### src/rtl/bt_uart_rx.sv
// UART 8N1 receive front end for the Bluetooth serial link, gated by bt_state.
// Define BT_UART_RX_PARITY_EN to receive 8E1 frames with even-parity checking.
module bt_uart_rx #(
    parameter int unsigned CLKS_PER_BIT = 5208,
    parameter int unsigned HALF_BIT     = CLKS_PER_BIT / 2
) (
    input  logic       clock,
    input  logic       resetn,
    input  logic       fpga_rxd,
    input  logic       bt_state,
    input  logic       rx_ready,
    output logic [7:0] rx_data,
    output logic       rx_valid,
    output logic       rx_frame_err,
    output logic       rx_overrun,
    output logic       rx_busy
);

    localparam int unsigned CNT_W = $clog2(CLKS_PER_BIT);
    localparam logic [CNT_W-1:0] HALF_LAST = CNT_W'(HALF_BIT - 1);
    localparam logic [CNT_W-1:0] BIT_LAST  = CNT_W'(CLKS_PER_BIT - 1);

    typedef enum logic [2:0] {
        IDLE,
        START,
        DATA,
`ifdef BT_UART_RX_PARITY_EN
        PARITY,
`endif
        STOP,
        WAIT_HIGH
    } rxState_t;

    rxState_t   state, stateNext;
    logic       rxdMeta, rxdS;
    logic       btMeta, btS;
    logic [CNT_W-1:0] bitCnt, cntNext;
    logic [2:0] bitIdx, idxNext;
    logic [7:0] shiftReg, shiftNext;
    logic       samplePt;
    logic       parityOk;
    logic       deliver;
    logic       frameErrNext;
    logic       overrunNext;
    logic       validNext;
    logic [7:0] dataNext;

`ifdef BT_UART_RX_PARITY_EN
    logic parBit, parNext;
    assign parityOk = ~(^{shiftReg, parBit});
`else
    assign parityOk = 1'b1;
`endif

    // Two-flop synchronisers; rxd idles high, link flag idles disconnected.
    always_ff @(posedge clock or negedge resetn) begin
        if (!resetn) begin
            rxdMeta <= 1'b1;
            rxdS    <= 1'b1;
            btMeta  <= 1'b0;
            btS     <= 1'b0;
        end else begin
            rxdMeta <= fpga_rxd;
            rxdS    <= rxdMeta;
            btMeta  <= bt_state;
            btS     <= btMeta;
        end
    end

    // Start bit is sampled half a bit after the edge, later bits a full bit apart.
    assign samplePt = (state == START) ? (bitCnt == HALF_LAST) : (bitCnt == BIT_LAST);

    always_comb begin
        stateNext    = state;
        cntNext      = samplePt ? '0 : bitCnt + 1'b1;
        idxNext      = bitIdx;
        shiftNext    = shiftReg;
        deliver      = 1'b0;
        frameErrNext = 1'b0;
`ifdef BT_UART_RX_PARITY_EN
        parNext      = parBit;
`endif
        case (state)
            IDLE: begin
                cntNext = '0;
                idxNext = '0;
                if (!rxdS && btS) begin
                    stateNext = START;
                    shiftNext = '0;
                end
            end
            START: begin
                if (samplePt) begin
                    stateNext = rxdS ? IDLE : DATA;
                end
            end
            DATA: begin
                if (samplePt) begin
                    shiftNext[bitIdx] = rxdS;
                    if (bitIdx == 3'd7) begin
                        idxNext = '0;
`ifdef BT_UART_RX_PARITY_EN
                        stateNext = PARITY;
`else
                        stateNext = STOP;
`endif
                    end else begin
                        idxNext = bitIdx + 3'd1;
                    end
                end
            end
`ifdef BT_UART_RX_PARITY_EN
            PARITY: begin
                if (samplePt) begin
                    parNext   = rxdS;
                    stateNext = STOP;
                end
            end
`endif
            STOP: begin
                if (samplePt) begin
                    if (rxdS && parityOk) begin
                        deliver   = 1'b1;
                        stateNext = IDLE;
                    end else if (rxdS) begin
                        frameErrNext = 1'b1;
                        stateNext    = IDLE;
                    end else begin
                        frameErrNext = 1'b1;
                        stateNext    = WAIT_HIGH;
                    end
                end
            end
            WAIT_HIGH: begin
                cntNext = '0;
                if (rxdS) begin
                    stateNext = IDLE;
                end
            end
            default: begin
                stateNext = IDLE;
                cntNext   = '0;
                idxNext   = '0;
            end
        endcase

        // Losing the link abandons any frame in progress silently.
        if (state != IDLE && !btS) begin
            stateNext    = IDLE;
            cntNext      = '0;
            idxNext      = '0;
            deliver      = 1'b0;
            frameErrNext = 1'b0;
        end
    end

    always_comb begin
        validNext   = rx_valid;
        dataNext    = rx_data;
        overrunNext = 1'b0;
        if (rx_valid && rx_ready) begin
            validNext = 1'b0;
        end
        // A consumer taking the old byte this cycle frees the register for the new one.
        if (deliver) begin
            if (!rx_valid || rx_ready) begin
                dataNext  = shiftReg;
                validNext = 1'b1;
            end else begin
                overrunNext = 1'b1;
            end
        end
    end

    always_ff @(posedge clock or negedge resetn) begin
        if (!resetn) begin
            state        <= IDLE;
            bitCnt       <= '0;
            bitIdx       <= '0;
            shiftReg     <= '0;
            rx_data      <= '0;
            rx_valid     <= 1'b0;
            rx_frame_err <= 1'b0;
            rx_overrun   <= 1'b0;
`ifdef BT_UART_RX_PARITY_EN
            parBit       <= 1'b0;
`endif
        end else begin
            state        <= stateNext;
            bitCnt       <= cntNext;
            bitIdx       <= idxNext;
            shiftReg     <= shiftNext;
            rx_data      <= dataNext;
            rx_valid     <= validNext;
            rx_frame_err <= frameErrNext;
            rx_overrun   <= overrunNext;
`ifdef BT_UART_RX_PARITY_EN
            parBit       <= parNext;
`endif
        end
    end

    assign rx_busy = (state != IDLE);

endmodule

### config.mk
export PLATFORM = asap7
export DESIGN_NAME = bt_uart_rx
export DESIGN_NICKNAME = d
export VERILOG_FILES = /design/src/rtl/bt_uart_rx.sv
export SDC_FILE = /design/constraint.sdc
export NUM_CORES = 1
export LEC_CHECK = 0
export BUFFER_PORTS_ARGS = -buffer_cell BUFx2_ASAP7_75t_R
export CAP_MARGIN = 30
export CORE_ASPECT_RATIO = 0.9
export CORE_UTILIZATION = 25
export CORNER = BC
export DETAILED_ROUTE_END_ITERATION = 12
export MAX_ROUTING_LAYER = M5
export PLACE_DENSITY = 0.48
export SLEW_MARGIN = 20
export SYNTH_ARGS = -nofsm -noshare
export SYNTH_HDL_FRONTEND = slang
export SYNTH_SLANG_ARGS = --single-unit
### constraint.sdc
# times in ps, capacitances in fF
create_clock -name clock -period 270 [get_ports clock]
set_input_delay 27 -clock clock [delete_from_list [all_inputs] [get_ports clock]]
set_output_delay 27 -clock clock [all_outputs]
set_load 1 [all_outputs]
==> summary.txt, run 1 <==
Run status
  • Outcome: finished with violations
  • Failing checks: negative hold slack

Cells and area
  • Fin nets: 316
  • Fillcell total: 633
  • Multi-input logic area: approximately 16 sq um
  • Fraction of layout instances using a drive strength above 1: 22.4%
  • N_diodes: 0
  • Area delta synth->final: 18.8%
  • Register Area: between 15 and 20 sq um

Global routing
  • Largest net degree at the start of global routing: 32
  • Vias in the first global route: approximately 2100
  • Total track usage: under 10%
  • Grt ovf: 0
  • First-pass GRT wire length: just over 1000 um

Power and ir drop
  • Worst vdd rail ir drop: 0.00343 V
  • LEAKAGE: around 0.020 uW
  • PD cells: 14300 nW/um^2

Clocking
  • CTS max path bufs: 2
  • Clk root buf: BUFx4
  • Clock latency on the worst-skew pair: 43 ps
  • TritonCTS clock tree: built
  • Cts bufs inserted: 5
  • Htree depth: 2
  • Clk sinks: between 40 and 50
  • Clk pin slew, worst setup/hold paths: 18 ps

Synth
  • Distinct cells, synth: 27
  • Synthesized flop and latch total: 42
  • Number of synthesis warnings: 1
  • Sequential area share after synthesis: a little under half
  • Post-synth top area share: 46.7%
  • Avg Cell Area, Syn: 0.139 sq um
  • Mapped cell area: about 34 sq um
  • Area leader, netlist: DFFASRHQNx1
  • Top-count cell post-synth: DFFASRHQNx1
  • Top cells by count, synth: 42 x DFFASRHQNx1, 29 x INVx1, 21 x NAND2x1, 19 x AND3x1
  • Synth Instances: roughly 250
  • Synth area leaders: DFFASRHQNx1 47%, NAND2x1 5.4%, AND3x1 4.9%, AOI21x1 4.8%, AO21x1 4.6%
  • Asr flop ratio synth: 100%
  • Main synth FF type: DFFASRHQNx1

Setup path
  • Worst Path Class, Setup: flop to flop
  • Arr. time, crit path: 274 ps
  • CP required: about 300 ps
  • Max incr delay on CP: slightly below 60 ps
  • Crit end category: flop
  • Startpoint Class: flop
  • R2R setup slack: about 26 ps
  • CP cell instances: OR5x1, OR4x1, OR3x1, OR3x1, XNOR2x1, AND2x4
  • Buf+Inv Stages, Crit Path: 0
  • CP most frequent cell: OR3x1
  • Worst-path fanout max: 6
  • Slowest-stage cell, CP: DFFASRHQNx1
  • Delay-heaviest family, CP: simple AND/OR/NAND/NOR gates

Detailed routing
  • WL per Instance: 1.63 um
  • Vias/cell: roughly 6.0
  • Starting DRT DRC Count: 40
  • DRC: 0
  • DRT Pass-1 Iters: 3
  • Antenna viol nets, final: 0
  • Via count: approximately 2400
  • Drt total wl: around 640 um

STA
  • Slew Viols, Final: 0
  • Final Hold Fails: 2
  • Total Neg Setup Slack: 0 ps
  • Worst-Margin Slew: around 120 ps
  • Final setup viols: 0
  • Max_slew headroom: 62.6%
  • Fmax: a little over 4000 MHz
  • Clk_skew: 2.60 ps
  • Final worst path period need: roughly 240 ps
  • RSZ-0062 raised after global routing: false
  • Final worst-path cycle share: roughly nine tenths
  • Final hold slack: -1.04 ps

Floorplanning
  • Die area: between 150 and 200 sq um
  • Area of the core: roughly 130 sq um
  • Chip width: 14.3 um
  • Die Height: between 10 and 15 um
  • Row count: 40
  • Initial Util: approximately 26%
  • Num ports: 17

Placed design
  • Routability cong.: ~0.56
  • Number of I/O port buffers: 16
  • Dpl hpwl: roughly 470 um

Hold path
  • Min-delay worst type: input pin to asynchronous set/reset pin

Flow run
  • Max cap viols: 0
where the power goes:
part / total (uW) / switching (uW) / internal [uW]
registers: 190 / 17.7 / 173
clock network: 168 / 77.2 / 90.6
logic: 220 / 134 / 86.6
total: 579 / 229 / 350
area by class of cell:
cell class | count | share of cell area, %
timing repair buffer | 24 | 4.46
tie | 42 | 4.53
sequential | 42 | 39.3
inverter | 29 | 3.13
multi-input combinational | 167 | 40.4
tap | 80 | 5.76
clock buffer | 8 | 2.45
metal layers:
| metal | up-vias | routed length (um) | share of wire, % | track usage, % |
|---|---|---|---|---|
| M1 | 928 | - | - | - |
| M7 | - | 0 | 0 | - |
| M5 | 0 | 17 | 2.7 | 1.50 |
| M3 | 75 | 292 | 46 | 8.19 |
| M6 | 0 | 0 | 0 | - |
| M4 | 14 | 34 | 5.3 | 1.43 |
| M2 | 1335 | 294 | 46 | 10.2 |
flip-flops by register name, indices dropped and copies added (netlist names):
signal / cells
bitCnt: 13
rx_data: 8
shiftReg: 8
bitIdx: 3
state: 3
btMeta: 1
btS: 1
rx_frame_err: 1
rx_overrun: 1
rx_valid: 1
rxdMeta: 1
rxdS: 1
placed cells by master, fill, tap and decap left out, types with 5 or more instances in the layout:
cell type / synthesis / routed
AND2x2: 17 / 17
AND3x1: 19 / 19
AO21x1: 18 / 18
AOI21x1: 14 / 14
BUFx2: 7 / 21
BUFx4: 0 / 5
DFFASRHQNx1: 42 / 42
INVx1: 29 / 29
NAND2x1: 21 / 21
NOR2x1: 7 / 7
OA21x2: 5 / 5
OAI21x1: 8 / 8
OR2x2: 9 / 9
OR3x1: 18 / 18
OR4x1: 13 / 13
TIEHIx1: 1 / 42
final timing paths:
path,depth (start not counted),to,start
max,6,bitCnt[12],bitCnt[2]
min,1,rx_data[0],resetn
max in group asynchronous,1,rxdS,resetn
max reg2reg,6,bitCnt[12],bitCnt[2]
min in group clock,3,rx_valid,rx_ready
min reg2reg,1,rxdS,rxdMeta
per-stage QoR:
stage | worst slack [ps] | util, % | instances | power [uW] | area, sq um
after floorplan | 37.8 | - | 287 | 388 | 35.9
after global placement | 31.3 | 29.6 | 380 | 415 | 39.2
after detailed placement | 28.7 | 29.6 | 380 | 414 | 39.2
after CTS | 25.7 | 30.6 | 392 | 584 | 40.5
after global routing | 19.2 | 30.6 | 392 | 601 | 40.5
final | 25.8 | 30.6 | 392 | 579 | 40.5
logic make-up after synthesis:
group	after synthesis	share of synthesized area, %
AOI/OAI and AO/OA	50	15.8
DFF	42	46.7
xor gates and xnor gates	3	1.45
other	1	0.128
and+or+nand+nor	114	30.7
buffers and inverters	36	5.22
what timing repair did:
| action | CTS | global route |
|---|---|---|
| setup buffers | 0 | 0 |
| resized for setup | 0 | 0 |
| endpoints found under the hold margin | 2 | 0 |
| hold buffers | 4 | 0 |
| setup endpoints to repair | 0 | 0 |
Note: power is estimated with default switching activity, not from simulation.
==> run 2: changes to the inputs <==
Clock period 270 ps to 260 ps, I/O delays scaled along.
==> run 2 against run 1 <==
  * The run now ends clean
  * Register-to-register slack is essentially flat
  * Cell count rose by 0.26%
  * Utilization is 0.099 points higher
  * Global-route usage increased by 0.34 points
  * Die area stayed put
  * Flip-flop and latch count unchanged
  * First-iteration DRC count rose by 28%
  * Largest power group unchanged
  * Highest routed layer unchanged
==> summary.txt, run 2 (synthesis gave the netlist of run 1 again) <==
Run status
  • Outcome: completed

Setup path
  • Worst-path fanout max: 6
  • Crit end category: flop
  • Worst reg-to-reg path cell count: 6
  • Arr. time, crit path: ~270 ps
  • CP required: between 200 and 300 ps
  • Startpoint Class: flop
  • Worst Path Class, Setup: flop to flop

Detailed routing
  • Via count: 2347
  • Starting DRT DRC Count: 51
  • DRC: 0
  • Drt total wl: around 650 um
  • M2 wire length: around 290 um
  • WL per Instance: roughly 1.6 um
  • DRT Pass-1 Iters: 3
  • Highest metal used: M5
  • Vias/cell: 5.97
  • Wire length on M4: between 30 and 40 um
  • Antenna viol nets, final: 0
  • WL M3: about 300 um

STA
  • Final Hold Fails: 0
  • Final worst path period need: around 230 ps
  • Final worst-path cycle share: 89.8%
  • Final Worst Setup Slack: roughly 27 ps
  • Clk_skew: about 2.4 ps
  • Final setup viols: 0
  • Max_slew headroom: 66.3%
  • Worst-Margin Slew: approximately 110 ps
  • Fmax: ~4300 MHz
  • Slew Viols, Final: 0
  • Final hold slack: 3.22 ps
  • RSZ-0062 raised after global routing: false
  • Total Neg Setup Slack: 0 ps

Clocking
  • Clock latency on the worst-skew pair: 44 ps
  • Clk pin slew, worst setup/hold paths: ~18 ps
  • TritonCTS clock tree: built
  • Htree depth: 2
  • Clk root buf: BUFx4
  • Clk sinks: 42
  • Cts bufs inserted: 5
  • Number of gates resized after cts: 0
  • CTS max path bufs: 2

Global routing
  • Largest net degree at the start of global routing: 30
  • Vias in the first global route: roughly 2300
  • First-pass GRT wire length: between 1000 and 1500 um
  • Total track usage: between 6 and 7%
  • Grt ovf: 0

Floorplanning
  • Chip width: around 14 um
  • Die Height: between 10 and 15 um
  • Num ports: 17
  • Area of the core: about 130 sq um
  • Initial Util: about a quarter
  • Die area: around 190 sq um
  • Row count: 40

Power and ir drop
  • Net Sw Frac: between 30 and 40%
  • Worst vdd rail ir drop: 0.00390 V
  • Seq pwr share: about a third
  • LEAKAGE: between 0.02 and 0.025 uW
  • P_int: ~370 uW
  • Sw Pwr: 241 uW
  • Clk pwr share: between 30% and 40%
  • PD cells: about 15000 nW/um^2
  • Combinational share of power: 36.8%
  • Power Total: 608 uW

Placed design
  • Placed instance count: between 300 and 400
  • Dpl ws: between 20 and 30 ps
  • Number of I/O port buffers: 16
  • Routability cong.: about 0.6
  • Dpl hpwl: around 480 um

Cells and area
  • Area delta synth->final: 19.2%
  • Most frequent cells in the layout: 42 x DFFASRHQNx1, 42 x TIEHIx1, 29 x INVx1
  • Fillcell total: approximately 640
  • N_diodes: 0
  • Fin nets: between 300 and 400
  • Largest registers: bitCnt (13), rx_data (8), shiftReg (8)
  • Max reg flops: 13
  • Fin cells: a little under 400
  • Fraction of layout instances using a drive strength above 1: a little under a quarter
  • Reg with most FFs: bitCnt

Flow run
  • Max cap viols: 0

Hold path
  • Worst hold stages: 3
  • Min-delay worst type: input pin to flop
-- run 2: power by group through the flow --
| stage | logic, uW | registers, uW | clock network [uW] |
|---|---|---|---|
| global route | 237 | 203 | 195 |
| floorplan | 200 | 203 | 0 |
| finish | 224 | 201 | 183 |
| global placement | 223 | 206 | 0 |
| CTS | 225 | 201 | 188 |
| detailed placement | 222 | 206 | 0 |
-- run 2: final cells by class --
| cell class | count | area [sq um] | area share, % |
|---|---|---|---|
| clock inverter | 1 | 0.0729 | 0.179 |
| clock buffer | 7 | 0.977 | 2.40 |
| sequential | 42 | 15.9 | 39.2 |
| multi-input combinational | 167 | 16.4 | 40.2 |
| inverter | 29 | 1.27 | 3.12 |
| timing repair buffer | 25 | 1.88 | 4.63 |
| tap | 80 | 2.33 | 5.74 |
| tie | 42 | 1.84 | 4.52 |
-- run 2: critical path, stage by stage, from the launching register on --
cell	delay [ps]
DFFASRHQNx1	59
OR5x1	40
OR4x1	36
OR3x1	31
OR3x1	28
XNOR2x1	11
AND2x4	15
-- run 2: layer usage --
metal | global-route usage (%) | vias to the layer above
M1 | - | 930
M6 | - | 0
M2 | 10.6 | 1325
M7 | - | -
M4 | 1.46 | 17
M5 | 1.80 | 0
M3 | 8.79 | 75
-- run 2: path summary, 6_finish.rpt --
path | start | slack [ps] | end
setup reg to reg | bitCnt[2] | 27 | bitCnt[12]
max in group asynchronous | resetn | 193 | bitCnt[0]
setup / recovery | bitCnt[2] | 27 | bitCnt[12]
hold reg to reg | rxdMeta | 31 | rxdS
hold / removal | bt_state | 3 | btMeta
min in group asynchronous | resetn | 9 | rx_data[5]
-- run 2: metrics by stage --
step | util (%) | area [sq um]
finish | 30.7 | 40.6
global route | 30.7 | 40.6
CTS | 30.7 | 40.6
detailed placement | 29.6 | 39.2
global placement | 29.6 | 39.2
floorplan | - | 35.9
-- run 2: repair_timing --
action                    CTS  global route
setup buffers               0             0
hold buffers                5             0
hold endpoints to repair    4             0
==> run 3: changes to the inputs <==
Settings changed: CORE_ASPECT_RATIO 0.9 to unset, PLACE_DENSITY 0.48 to unset.
==> run 3 against run 2 <==
  * Largest cell class unchanged
  * Worst setup slack worse by 2.7 ps
  * Combinational power up 2%
  * Flip-flop and latch count unchanged
  * Clock skew about the same
  * Critical endpoint is now rx_data[6]
  * Cell area down 0.68%
  * Die area about the same
  * Sequential power about the same
  * Highest routed layer unchanged
==> summary.txt, run 3 (synthesis gave the netlist of run 1 again) <==
Power and ir drop
  • Worst vdd rail ir drop: around 0.0043 V
  • PD cells: 13900 nW/um^2
  • LEAKAGE: 0.0199 uW

STA
  • Slew Viols, Final: 0
  • Final worst path period need: 236 ps
  • RSZ-0062 raised after global routing: false
  • Max_slew headroom: between 50% and 60%
  • Clk_skew: between 2 and 2.5 ps
  • Worst-Margin Slew: between 100 and 150 ps
  • Fmax: approximately 4200 MHz
  • Final Hold Fails: 0
  • Total Neg Setup Slack: 0 ps
  • Final worst-path cycle share: roughly nine tenths
  • Final setup viols: 0

Placed design
  • Number of I/O port buffers: 16
  • Routability cong.: a little under 0.6
  • Placed cell areas: 39.4 sq um
  • Dpl hpwl: ~460 um

Clocking
  • Hold buffers post-CTS: 4
  • Setup Fix Bufs, Post-CTS: 0
  • TritonCTS clock tree: built
  • Clock latency on the worst-skew pair: 42 ps
  • Number of gates resized after cts: 0
  • Clk root buf: BUFx4
  • Cts bufs inserted: 5
  • Htree depth: 2
  • Clk pin slew, worst setup/hold paths: about 18 ps
  • CTS max path bufs: 2
  • Clk sinks: between 40 and 50

Floorplanning
  • Initial Util: between 20% and 30%
  • Die Height: 13.7 um
  • Row count: 42
  • Chip width: about 14 um
  • Area of the core: roughly 130 sq um
  • Num ports: 17
  • Die area: about 190 sq um

Setup path
  • R2R setup slack: ~24 ps
  • Critical R2R Capture: rx_data[6]
  • Startpoint Class: flop
  • RR Startpoint: bitCnt[3]
  • Worst reg-to-reg path cell count: 6
  • Arr. time, crit path: 265 ps
  • CP cell instances: NOR2x1, OR4x1, OR5x1, AO21x1, AND2x2, AOI21x1
  • Worst Path Class, Setup: flop to flop
  • CP Capture Point: rx_data[6]
  • Crit path from: bitCnt[3]
  • Slowest-stage cell, CP: DFFASRHQNx1
  • Crit end category: flop
  • Worst-path fanout max: 8
  • CP required: 289 ps
  • Max incr delay on CP: just under 60 ps

Cells and area
  • Area delta synth->final: 18.4%
  • Max reg flops: 13
  • Most frequent cells in the layout: 42 x DFFASRHQNx1, 42 x TIEHIx1, 29 x INVx1
  • Reg with most FFs: bitCnt
  • N_diodes: 0
  • Fin nets: 316
  • Largest registers: bitCnt (13), rx_data (8), shiftReg (8)
  • Final Instance Area: approximately 40 sq um
  • Fillcell total: between 600 and 700
  • Fraction of layout instances using a drive strength above 1: around 22%

Flow run
  • Max cap viols: 0

Hold path
  • Min-delay worst type: input pin to flop
  • Hold Crit Start: rx_ready

Global routing
  • Largest net degree at the start of global routing: 43
  • First-pass GRT wire length: just over 1000 um
  • Vias in the first global route: 2172
  • Total track usage: 5.60%
  • Grt ovf: 0

Detailed routing
  • DRC: 0
  • Drt total wl: between 600 and 700 um
  • WL per Instance: 1.57 um
  • Antenna viol nets, final: 0
  • DRT Pass-1 Iters: 4
  • Starting DRT DRC Count: 40
  • Via count: 2378
  • Vias/cell: between 6 and 7

Run status
  • Outcome: completed
## run 3: cell types whose count changed in the layout (fill, tap and decap cells not counted), sizes merged
cell | previous run | this run
BUF | 32 | 31
## run 3: final cells by class
type | instances | area [sq um] | area share, %
Clock inverter | 1 | 0.0729 | 0.181
Clock buffer | 7 | 0.656 | 1.63
Tie cell | 42 | 1.84 | 4.55
Inverter | 29 | 1.27 | 3.14
Multi-Input combinational cell | 167 | 16.4 | 40.5
Tap cell | 84 | 2.45 | 6.07
Timing Repair Buffer | 24 | 1.81 | 4.48
Sequential cell | 42 | 15.9 | 39.4
## run 3: worst max-delay path, delay by kind of cell, from the launching register on
| kind | cells | cell delay [ps] |
|---|---|---|
| compound gates | 2 | 42 |
| flops | 1 | 58 |
| simple gates | 4 | 120 |
## run 3: power by group
group / switching [uW] / leakage (uW) / internal, uW
registers: 19.2 / 0.00454 / 180
clock network: 77.9 / 0.000516 / 58.0
logic: 138 / 0.0148 / 89.5
## run 3: stage by stage
stage	setup slack [ps]	power, uW	hold WS, ps	std cells	utilization, %
global route	16.3	585	2.06	396	30.7
global placement	32.1	428	27.0	384	29.9
CTS	24.4	566	2.67	396	30.7
floorplan	27.8	403	0.208	287	-
finish	23.9	562	3.90	396	30.7
detailed placement	26.3	429	27.1	384	29.9
## run 3: worst min path at each step
stage                    end  slack (ps)  cells after the start
finish              rx_valid           4                      3
global route        rx_valid           2                      3
CTS                 rx_valid           3                      3
detailed placement    btMeta          27                      1
global placement      btMeta          27                      1
floorplan            rxdMeta         0.2                      0
## run 3: metal layers
layer	part of all wire [%]	vias up	routed length [um]	global-route usage, %
M5	1.8	0	11	1.14
M3	49	81	303	8.42
M6	0	0	0	-
M4	6.8	15	42	1.65
M1	-	929	-	-
M2	42	1353	263	9.80
M7	0	-	0	-
